<file path="config.mk">
export PLATFORM = asap7
export DESIGN_NAME = seq_serial_tx
export DESIGN_NICKNAME = d
export VERILOG_FILES = /design/src/rtl/seq_serial_tx.sv
export SDC_FILE = /design/constraint.sdc
export NUM_CORES = 1
export LEC_CHECK = 0
export ABC_AREA = 1
export BUFFER_PORTS_ARGS = -buffer_cell BUFx4_ASAP7_75t_R
export CAP_MARGIN = 20
export CORE_MARGIN = 1.5
export CORE_UTILIZATION = 30
export CORNER = TC
export CTS_CLUSTER_SIZE = 8
export DETAILED_ROUTE_END_ITERATION = 8
export MAX_ROUTING_LAYER = M5
export PLACE_DENSITY_LB_ADDON = 0.05
export SLEW_MARGIN = 20
export SYNTH_ARGS = -nofsm -noshare
export SYNTH_HDL_FRONTEND = slang
export SYNTH_SLANG_ARGS = --single-unit
</file>
<file path="constraint.sdc">
# times in ps, capacitances in fF
create_clock -name clk -period 440 [get_ports clk]
set_clock_uncertainty 10 [all_clocks]
set_input_delay 0 -clock clk [delete_from_list [all_inputs] [get_ports clk]]
set_output_delay 0 -clock clk [all_outputs]
set_load 1 [all_outputs]
</file>
<file path="src/rtl/seq_serial_tx.sv">
`default_nettype none
// ============================================================================
// Module      : seq_serial_tx
// Description : Serial bit-stream transmitter feeding a sequence detector.
//               Accepts a WIDTH-bit word on a valid/ready handshake in IDLE,
//               then shifts it out MSB first on bit_out. After the frame it
//               inserts GAP idle cycles. All outputs are registered.
//               Optional macro SEQ_TX_PREAMBLE_EN adds a PRE state that
//               emits the sync pattern 1,0,1,0 before the data bits.
// Revision    : 1.0 - initial release
// ============================================================================
module seq_serial_tx #(
  parameter int WIDTH = 8,   // data word width, 2..32
  parameter int GAP   = 2    // idle cycles after each frame, 0..15
) (
  input  logic             clk,
  input  logic             rst,
  input  logic [WIDTH-1:0] data_in,
  input  logic             data_valid,
  output logic             data_ready,
  output logic             bit_out,
  output logic             bit_valid,
  output logic             busy,
  output logic             frame_done
);

  localparam int               CNT_W      = $clog2(WIDTH) + 1;
  localparam logic [CNT_W-1:0] C_CNT_FULL = CNT_W'(WIDTH);
  localparam logic [CNT_W-1:0] C_CNT_LAST = CNT_W'(1);
  localparam logic [3:0]       C_GAP_LEN  = 4'(GAP);

  typedef enum logic [1:0] {
    S_IDLE  = 2'b00,
`ifdef SEQ_TX_PREAMBLE_EN
    S_PRE   = 2'b01,
`endif
    S_SHIFT = 2'b10,
    S_GAP   = 2'b11
  } state_t;

  state_t             state_q, state_d;
  logic [WIDTH-1:0]   sreg_q, sreg_d;     // word being shifted, MSB is next bit
  logic [CNT_W-1:0]   cnt_q, cnt_d;       // data bits left, including current
  logic [3:0]         gcnt_q, gcnt_d;     // gap cycles left, including current
`ifdef SEQ_TX_PREAMBLE_EN
  logic [1:0]         pcnt_q, pcnt_d;     // index of preamble bit on the line
`endif

  logic bit_out_q, bit_out_d;
  logic bit_valid_q, bit_valid_d;
  logic frame_done_q, frame_done_d;
  logic busy_q, busy_d;
  logic ready_q, ready_d;

  // Next-state logic: handshake in IDLE, frame sequencing, gap timing.
  always_comb begin
    state_d = state_q;
    sreg_d  = sreg_q;
    cnt_d   = cnt_q;
    gcnt_d  = gcnt_q;
`ifdef SEQ_TX_PREAMBLE_EN
    pcnt_d  = pcnt_q;
`endif
    case (state_q)
      S_IDLE: begin
        if (data_valid) begin
          sreg_d = data_in;
`ifdef SEQ_TX_PREAMBLE_EN
          state_d = S_PRE;
          pcnt_d  = 2'd0;
`else
          state_d = S_SHIFT;
          cnt_d   = C_CNT_FULL;
`endif
        end
      end
`ifdef SEQ_TX_PREAMBLE_EN
      S_PRE: begin
        if (pcnt_q == 2'd3) begin
          state_d = S_SHIFT;
          cnt_d   = C_CNT_FULL;
          pcnt_d  = 2'd0;
        end else begin
          pcnt_d = pcnt_q + 2'd1;
        end
      end
`endif
      S_SHIFT: begin
        // After WIDTH shifts the register has drained to all zeros.
        sreg_d = {sreg_q[WIDTH-2:0], 1'b0};
        if (cnt_q == C_CNT_LAST) begin
          cnt_d = '0;
          if (GAP == 0) begin
            state_d = S_IDLE;
          end else begin
            state_d = S_GAP;
            gcnt_d  = C_GAP_LEN;
          end
        end else begin
          cnt_d = cnt_q - C_CNT_LAST;
        end
      end
      S_GAP: begin
        if (gcnt_q <= 4'd1) begin
          state_d = S_IDLE;
          gcnt_d  = 4'd0;
        end else begin
          gcnt_d = gcnt_q - 4'd1;
        end
      end
      default: begin
        state_d = S_IDLE;
      end
    endcase
  end

  // Output values for the coming cycle, derived from the next state so that
  // every output can be driven straight from a flop.
  always_comb begin
    bit_out_d    = 1'b0;
    bit_valid_d  = 1'b0;
    frame_done_d = 1'b0;
    case (state_d)
      S_SHIFT: begin
        bit_out_d    = sreg_d[WIDTH-1];
        bit_valid_d  = 1'b1;
        frame_done_d = (cnt_d == C_CNT_LAST);
      end
`ifdef SEQ_TX_PREAMBLE_EN
      S_PRE: begin
        bit_out_d   = ~pcnt_d[0];
        bit_valid_d = 1'b1;
      end
`endif
      default: begin
      end
    endcase
    busy_d  = (state_d != S_IDLE);
    ready_d = (state_d == S_IDLE);
  end

  // State and output registers; reset is asynchronous so a frame aborts at once.
  always_ff @(posedge clk or posedge rst) begin
    if (rst) begin
      state_q      <= S_IDLE;
      sreg_q       <= '0;
      cnt_q        <= '0;
      gcnt_q       <= '0;
`ifdef SEQ_TX_PREAMBLE_EN
      pcnt_q       <= '0;
`endif
      bit_out_q    <= 1'b0;
      bit_valid_q  <= 1'b0;
      frame_done_q <= 1'b0;
      busy_q       <= 1'b0;
      ready_q      <= 1'b1;
    end else begin
      state_q      <= state_d;
      sreg_q       <= sreg_d;
      cnt_q        <= cnt_d;
      gcnt_q       <= gcnt_d;
`ifdef SEQ_TX_PREAMBLE_EN
      pcnt_q       <= pcnt_d;
`endif
      bit_out_q    <= bit_out_d;
      bit_valid_q  <= bit_valid_d;
      frame_done_q <= frame_done_d;
      busy_q       <= busy_d;
      ready_q      <= ready_d;
    end
  end

  assign bit_out    = bit_out_q;
  assign bit_valid  = bit_valid_q;
  assign frame_done = frame_done_q;
  assign busy       = busy_q;
  assign data_ready = ready_q;

endmodule
`default_nettype wire

</file>
==> results.toml, run 1 <==
[timing]
setup_viol = 0
rsz0062_at_grt = "no"
finalSetupTns_ps = 0
tightest_slew_ps = 197
post-route-period-util = 0.628
fmax_mhz = 3620
fin_crit_ps = 276
hold_slack_ps = 1.69
slew_violations = 0
setup_ws_ps = 164
finalHoldViolCount = 0
slew_headroom = 0.383

[clock_network]
cts-resized-gates = 0
clock_path_buffers = 2
cts_tree = "built"
clkLatencyLatePin_ps = 49
cts-root-buf = "BUFx2"
cts_hold_buf = 24
clock_sinks = 22
cts_buffers = 3
cts_setup_buffers = 0
cts.htree.levels = 1
clkTransAtPathRegs_ps = 40

[floorplanning]
coreArea_sq_um = 53.9
dieArea_sq_um = 109
start_util = 0.310
die_h_microns = 10.5
pin_count = 16
placementRows = 27
die_w_microns = 10.5

[worst_setup_path]
r2r_cells = 6
critPathRequiredTime_ps = 465
cp-startpoint = "state_q[1]$_DFF_PP0_"
arrival_ps = 301
cpPeakStageDelay_ps = 100
cp_slowest_cell = "DFFASRHQNx1"
r2r_slack_ps = 164
crit_chain = "AOI21x1 > INVx1 > OAI21x1 > NOR2x1 > NAND2x1 > NOR2x2"
r2r_start = "state_q[1]$_DFF_PP0_"
cp-start-kind = "flop"
critPathKind = "flop to flop"
cp-end-kind = "flop"
worstPathMaxFanout = 7

[layout]
fillers = 298
final_cell_mix = "BUFx2 (27), INVx1 (23), DFFASRHQNx1 (22), TIEHIx1 (22), NOR2x1 (16)"
finalNonFillerCells = 231
drive_above_1_share = 0.322
synthToLayoutAreaGrowth_pct = 35.6
insertedDiodeCount = 0
final_common_cell = "BUFx2"
final_area_sq_um = 22.7
layout.nets = 189
utilization = 0.420

[logic_synthesis]
netlist_area_sq_um = 16.7
yosysUniqueCellTypes = 24
ys_ff_latch = 22
yosysSeqAreaShare = 0.499
avgSynthCellArea_sq_um = 0.145
postSynthCellCount = 115
yosysWarnings = 1

[routing]
drt_wl_total_microns = 317
drt_iter0_markers = 15
wl_per_cell_microns = 1.37
wl_m3_microns = 151
wl_m2_microns = 138
vias_per_cell = 5.10
routed-via-count = 1179
drc_errors = 0
dr_wl_m4_microns = 15
drtAntennaViolNets = 0
firstDrtPassIters = 2

[power_and_ir_drop]
clock_power_share = 0.124
ir_drop_mv = 1.88
power_density_mw_per_mm2 = 12000
p_sw_frac = 0.431
power.total_mw = 0.273
leakage_nw = 15.1
pwr-share-comb = 0.506
p_switching_mw = 0.118
intPower_mw = 0.155
seqPwrFrac = 0.371

[global_route]
grt_use_total = 0.0498
grt_overflow = 0
grt_pass1_vias = 1195
grt_max_degree = 23
grt_pass1_wl_microns = 549

[place]
dp.cells = 203
place_area_sq_um = 20.5
hpwl_microns = 233
place_ws_ps = 167
portBuffers = 15
gp_congestion = 0.506

[run_status]
outcome = "completed"

[worst_hold_path]
holdCritStartpoint = "data_in[1]"
holdPathStages = 4
hp-class = "input pin to flop"

[flow_run]
cap_violations = 0
## power groups by stage
stage	registers [mW]	logic [mW]	clock network (mW)
after floorplan	0.0967	0.116	0
after global placement	0.104	0.131	0
after detailed placement	0.104	0.130	0
after CTS	0.102	0.139	0.0342
after global routing	0.103	0.147	0.0361
final	0.101	0.138	0.0337
## registers in the layout, summed over array words and instances (netlist names)
name / flops
sreg_q: 8
cnt_q: 4
gcnt_q: 4
state_q: 2
bit_out: 1
bit_valid: 1
data_ready: 1
frame_done: 1
## path summary, 6_finish.rpt
path                                               to
worst min register to register  gcnt_q[1]$_DFFE_PP0P_
worst min-delay path            sreg_q[1]$_DFFE_PP0P_
min in group asynchronous           bit_out$_DFF_PP0_
worst max register to register   frame_done$_DFF_PP0_
worst max-delay path             frame_done$_DFF_PP0_
max in group asynchronous        data_ready$_DFF_PP1_
## layout make-up
class                      instances  area, sq um  share of cell area
sequential                        22         8.34               0.368
multi-input combinational         65         6.94               0.306
timing repair buffer              39         3.28               0.145
tap                               54         1.57              0.0695
inverter                          25         1.17              0.0515
tie                               22        0.962              0.0425
clock buffer                       4        0.394              0.0174
## per-layer routing
metal  share of wire  up-vias  global-route usage
M4             0.047       11              0.0117
M3              0.48       33              0.0768
M5             0.035        0              0.0132
M2              0.44      671              0.0841
M7                 0        -                   -
M6                 0        0                   -
M1                 -      464                   -
## cell usage after synthesis (all sizes together)
master     instances  area [sq um]
AND2               3         0.262
AO221              6         0.875
AOI21              4         0.467
AO21               5         0.437
OAI22              1         0.146
OR3                1        0.0875
NAND2             13          1.25
XOR2               2         0.321
AO32               1         0.117
NOR2              18          1.69
OA211              2         0.233
BUF                2         0.219
TIEHI              1        0.0437
OAI21              6         0.700
INV               25          1.17
DFFASRHQN         22          8.34
NAND3              1         0.160
AND3               1        0.0875
OA21               1         0.102
## worst max-delay path: cells and delay by family (launching register included)
| kind | cells | cell delay (ps) |
|---|---|---|
| and+or+nand+nor | 3 | 42 |
| buffers and inverters | 1 | 38 |
| DFF | 1 | 100 |
| AOI/OAI and AO/OA | 2 | 71 |
## cell families after synthesis
logic type,synth area share
buffers and inverters,0.0829
AND/OR/NAND/NOR,0.212
XOR/XNOR,0.0192
flip-flops,0.499
AO/OA/AOI/OAI,0.184
other,0.00262
Power figures use the tool's default switching activity.
==> run 2: changes to the inputs <==
- ABC_AREA: 1 -> 0
- clock period: 440 -> 280 ps (I/O delays scaled with it)
==> results.toml, run 2 <==
[clock_network]
clkLatencyLatePin_ps = 48
cts_tree = "built"
clkTransAtPathRegs_ps = 37
cts.htree.levels = 1
clock_path_buffers = 2
cts-root-buf = "BUFx2"
cts_buffers = 3
clock_sinks = 22

[logic_synthesis]
yosysMostFrequentCell = "DFFASRHQNx1"
ys_ff_latch = 22
yosys-top-cells-count = "DFFASRHQNx1 (22), INVx1 (17), AO21x1 (12)"
yosysSeqAreaShare = 0.525
postSynthCellCount = 104
async_flop_share = 1.00
yosys.area.top_type = "DFFASRHQNx1"
synthTopCellsByArea = "DFFASRHQNx1 (53%), AO21x1 (6.6%), AOI22x1 (6.4%), INVx1 (4.7%), OA21x2 (3.2%)"
yosysUniqueCellTypes = 25
netlist.area_leader.share = 0.525
netlist_area_sq_um = 15.9
synthFlopType = "DFFASRHQNx1"
yosysWarnings = 1
avgSynthCellArea_sq_um = 0.153

[timing]
fin_crit_ps = 254
slew_violations = 0
fmax_mhz = 3940
rsz0062_at_grt = "no"
finalHoldViolCount = 0
slew_headroom = 0.718
setup_viol = 0
finalSetupTns_ps = 0
post-route-period-util = 0.906
tightest_slew_ps = 90.3

[worst_setup_path]
cp_slowest_cell = "DFFASRHQNx1"
cp-startpoint = "state_q[1]$_DFF_PP0_"
r2r_cells = 5
r2r_slack_ps = 26
cpPeakStageDelay_ps = 87
critPathRequiredTime_ps = 304
worstPathMaxFanout = 7
r2r_start = "state_q[1]$_DFF_PP0_"
cp_num_buf_inv = 1
cp-end-kind = "flop"
critPathKind = "flop to flop"
arrival_ps = 278
crit_chain = "NAND2x1 > NOR2x1 > AO21x1 > AOI22x1 > BUFx2"
r2r-end = "sreg_q[5]$_DFFE_PP0P_"
critical_path.top_delay_family = "flip-flops"
cp-start-kind = "flop"

[worst_hold_path]
holdPathStages = 4
min_to = "sreg_q[0]$_DFFE_PP0P_"
hp-class = "input pin to flop"
holdCritStartpoint = "data_valid"

[power_and_ir_drop]
leakage_nw = 15.4
ir_drop_mv = 3.57
power_density_mw_per_mm2 = 23500
power.total_mw = 0.522

[layout]
fillers = 284
top_regs = "sreg_q x8, cnt_q x4, gcnt_q x4"
regMostFlops = "sreg_q"
final_common_cell = "BUFx2"
synthToLayoutAreaGrowth_pct = 39.9
utilization = 0.437
largest_reg_flops = 8
layout.nets = 185
multi_input_area_sq_um = 6.02
insertedDiodeCount = 0
final_cell_mix = "BUFx2 (31), DFFASRHQNx1 (22), TIEHIx1 (22)"
regArea_sq_um = 8.34
drive_above_1_share = 0.376

[routing]
drt_iter0_markers = 19
drc_errors = 0
firstDrtPassIters = 2
wl_per_cell_microns = 1.37
drt_wl_total_microns = 309
drtAntennaViolNets = 0
routed-via-count = 1167
vias_per_cell = 5.19

[global_route]
grt_overflow = 0
grt_use_total = 0.0486
grt_pass1_vias = 1154
grt_max_degree = 16
grt_pass1_wl_microns = 519

[run_status]
outcome = "completed"

[place]
gp_congestion = 0.555
portBuffers = 15
hpwl_microns = 230

[floorplanning]
dieArea_sq_um = 106
coreArea_sq_um = 50.8
placementRows = 26
die_w_microns = 10.3
die_h_microns = 10.3
pin_count = 16
start_util = 0.313

[flow_run]
cap_violations = 0
## run 2: changes by cell type after synthesis, sizes merged, moves of 3 or more
cell	change
AO221	-6
NOR2	-13
AOI21	-3
OA21	+4
INV	-7
AND3	+4
AOI22	+7
AO21	+7
BUF	+4
NAND2	-8
OAI21	-3
## run 2: kinds of logic after synthesis
logic type	after synthesis	share of synthesized area
simple gates	23	0.135
buf+inv	24	0.0927
compound gates	34	0.244
flops	22	0.525
other cells	1	0.00275
## run 2: layout make-up
class	count	share of cell area
well taps	52	0.0682
tie cells	22	0.0433
clock buffers	4	0.0177
inverters	18	0.0361
repair buffers	50	0.188
multi-input cells	57	0.271
flip-flops and latches	22	0.375
## run 2: metrics by stage
step	cells	instance area, sq um	hold slack, ps	setup slack, ps
after floorplan	125	16.8	-3.26	47.5
after global placement	190	19.5	22.7	13.8
after detailed placement	190	19.5	21.6	8.31
after CTS	222	22.0	7.57	1.67
after global routing	225	22.2	6.17	15.6
final	225	22.2	9.14	26.4
## run 2: how the worst max path moves through the flow
stage                                  endpoint  slack [ps]  depth (start not counted)
after floorplan               bit_out$_DFF_PP0_          48                          5
after detailed placement     cnt_q[1]$_DFF_PP0_           8                          4
after global placement       cnt_q[1]$_DFF_PP0_          14                          4
final                     sreg_q[5]$_DFFE_PP0P_          26                          5
after CTS                    cnt_q[1]$_DFF_PP0_           2                          4
after global routing      sreg_q[5]$_DFFE_PP0P_          16                          5
## run 2: what timing repair did
item | 4_1_cts | 5_1_grt
hold endpoints to repair | 22 | 0
hold buffers | 28 | 0
setup endpoints to repair | 0 | 6
gates resized for setup | 0 | 0
setup buffers | 0 | 3
## run 2: worst reg2reg max path: cells and delay by family, from the launching register on
kind	cells	stage delay [ps]
flip-flops	1	87
buffers and inverters	1	22
AND/OR/NAND/NOR	2	81
AO/OA/AOI/OAI	2	41
## run 2: power breakdown
group / switching (mW) / total (mW) / internal (mW)
clock network: 0.0286 / 0.0517 / 0.0231
logic: 0.132 / 0.284 / 0.152
registers: 0.0390 / 0.187 / 0.148
## run 2: layer usage
layer  global-route usage  vias up  wire length (microns)
M7                      -        -                      0
M1                      -      464                      -
M2                 0.0867      656                    138
M3                 0.0691       37                    140
M6                      -        0                      0
M5                 0.0150        0                     12
M4                 0.0119       10                     19
==> run 3: changes to the inputs <==
- clock period: 280 -> 240 ps (I/O delays scaled with it)
==> results.toml, run 3 (synthesis gave the netlist of run 2 again) <==
[worst_setup_path]
critical_path.most_common_cell = "OR2x2"
critPathKind = "flop to flop"
cp-start-kind = "flop"
cp-end-kind = "flop"
critPathRequiredTime_ps = 262
crit_chain = "BUFx3 > OR2x2 > OR2x2 > NAND2x1 > OA21x2"
critical_path.top_delay_family = "flip-flops"
worstPathMaxFanout = 5
cp_slowest_cell = "DFFASRHQNx1"
arrival_ps = 257
cp_num_buf_inv = 1
cpPeakStageDelay_ps = 84

[timing]
rsz0062_at_grt = "yes"
post-route-period-util = 0.981
setup_viol = 0
fmax_mhz = 4250
slew_headroom = 0.735
finalSetupTns_ps = 0
tightest_slew_ps = 84.9
fin_crit_ps = 235
slew_violations = 0
finalHoldViolCount = 0

[global_route]
grt_overflow = 0
grt_pass1_vias = 1084
grt_use_total = 0.0448
grt_max_degree = 23
grt_pass1_wl_microns = 483

[layout]
layout.nets = 182
insertedDiodeCount = 0
utilization = 0.437
regMostFlops = "sreg_q"
finalNonFillerCells = 222
synthToLayoutAreaGrowth_pct = 39.7
largest_reg_flops = 8
final_cell_mix = "BUFx2 (24), DFFASRHQNx1 (22), TIEHIx1 (22)"
fillers = 269
final_area_sq_um = 22.2
drive_above_1_share = 0.365
final_common_cell = "BUFx2"
top_regs = "sreg_q x8, cnt_q x4, gcnt_q x4"

[routing]
drtAntennaViolNets = 0
routed-via-count = 1127
drt_wl_total_microns = 291
dr_wl_m4_microns = 17
wl_m3_microns = 135
drc_errors = 0
vias_per_cell = 5.08
firstDrtPassIters = 4
drt_iter0_markers = 38
wl_m2_microns = 129
wl_per_cell_microns = 1.31

[place]
hpwl_microns = 218
place_area_sq_um = 20.2
portBuffers = 15
dp.cells = 196
gp_congestion = 0.550

[worst_hold_path]
hp-class = "input pin to asynchronous set/reset pin"

[floorplanning]
coreArea_sq_um = 50.8
die_w_microns = 10.3
placementRows = 26
die_h_microns = 10.3
start_util = 0.313
dieArea_sq_um = 106
pin_count = 16

[power_and_ir_drop]
pwr-share-comb = 0.560
p_sw_frac = 0.378
leakage_nw = 15.6
power.total_mw = 0.609
clock_power_share = 0.098
ir_drop_mv = 4.42
p_switching_mw = 0.230
intPower_mw = 0.379
power_density_mw_per_mm2 = 27500
seqPwrFrac = 0.342

[clock_network]
cts.htree.levels = 1
cts_tree = "built"
clkLatencyLatePin_ps = 48
clock_sinks = 22
cts-root-buf = "BUFx2"
cts-resized-gates = 0
cts_buffers = 3
clkTransAtPathRegs_ps = 39
clock_path_buffers = 2

[run_status]
outcome = "completed"

[flow_run]
cap_violations = 0
## run 3: cell types whose count changed in the layout (fill, tap and decap cells not counted), sizes merged
| cell | delta |
|---|---|
| BUF | -3 |
## run 3: layout make-up
cell class	instances	area, sq um	share of cell area
clock buffers	4	0.394	0.0178
inverters	18	0.802	0.0362
multi-input cells	57	6.02	0.272
flip-flops and latches	22	8.34	0.376
well taps	52	1.52	0.0684
tie cells	22	0.962	0.0434
repair buffers	47	4.14	0.187
## run 3: what timing repair did
action / 4_1_cts / 5_1_grt
hold endpoints to repair: 36 / 0
setup buffers: 1 / 0
setup endpoints to repair: 8 / 1
hold buffers: 21 / 0
pin swaps: 0 / 1
## run 3: final timing paths
| path | from | endpoint | slack [ps] | depth (start not counted) |
|---|---|---|---|---|
| hold reg to reg | sreg_q[2]$_DFFE_PP0P_ | sreg_q[2]$_DFFE_PP0P_ | 45 | 1 |
| hold / removal | rst | sreg_q[2]$_DFFE_PP0P_ | 3 | 5 |
| max in group asynchronous | rst | data_ready$_DFF_PP1_ | 170 | 5 |
| setup / recovery | state_q[1]$_DFF_PP0_ | gcnt_q[0]$_DFFE_PP0P_ | 5 | 5 |
| setup reg to reg | state_q[1]$_DFF_PP0_ | gcnt_q[0]$_DFFE_PP0P_ | 5 | 5 |
| min in group clk | data_in[1] | sreg_q[1]$_DFFE_PP0P_ | 4 | 5 |
## run 3: worst reg2reg max path, delay by kind of cell, from the launching register on
kind / cells / stage delay [ps]
AOI/OAI and AO/OA: 1 / 24
and+or+nand+nor: 3 / 68
buffers and inverters: 1 / 33
DFF: 1 / 84
## run 3: layer usage
metal,global-route usage,share of wire
M6,-,0
M7,-,0
M5,0.0127,0.027
M3,0.0654,0.46
M4,0.0130,0.058
M2,0.0772,0.44
## run 3: stage by stage
stage | worst slack (ps) | hold WS, ps
global route | -2.41 | 1.78
CTS | 3.05 | 2.67
detailed placement | -2.15 | 21.6
global placement | 2.92 | 21.9
floorplan | 7.53 | -3.26
finish | 4.57 | 3.49
## run 3: power groups by stage
stage	combinational, mW	clock [mW]	sequential, mW
detailed placement	0.333	0	0.213
finish	0.341	0.0595	0.208
global placement	0.333	0	0.212
floorplan	0.277	0	0.211
CTS	0.344	0.0617	0.208
global route	0.359	0.0650	0.212
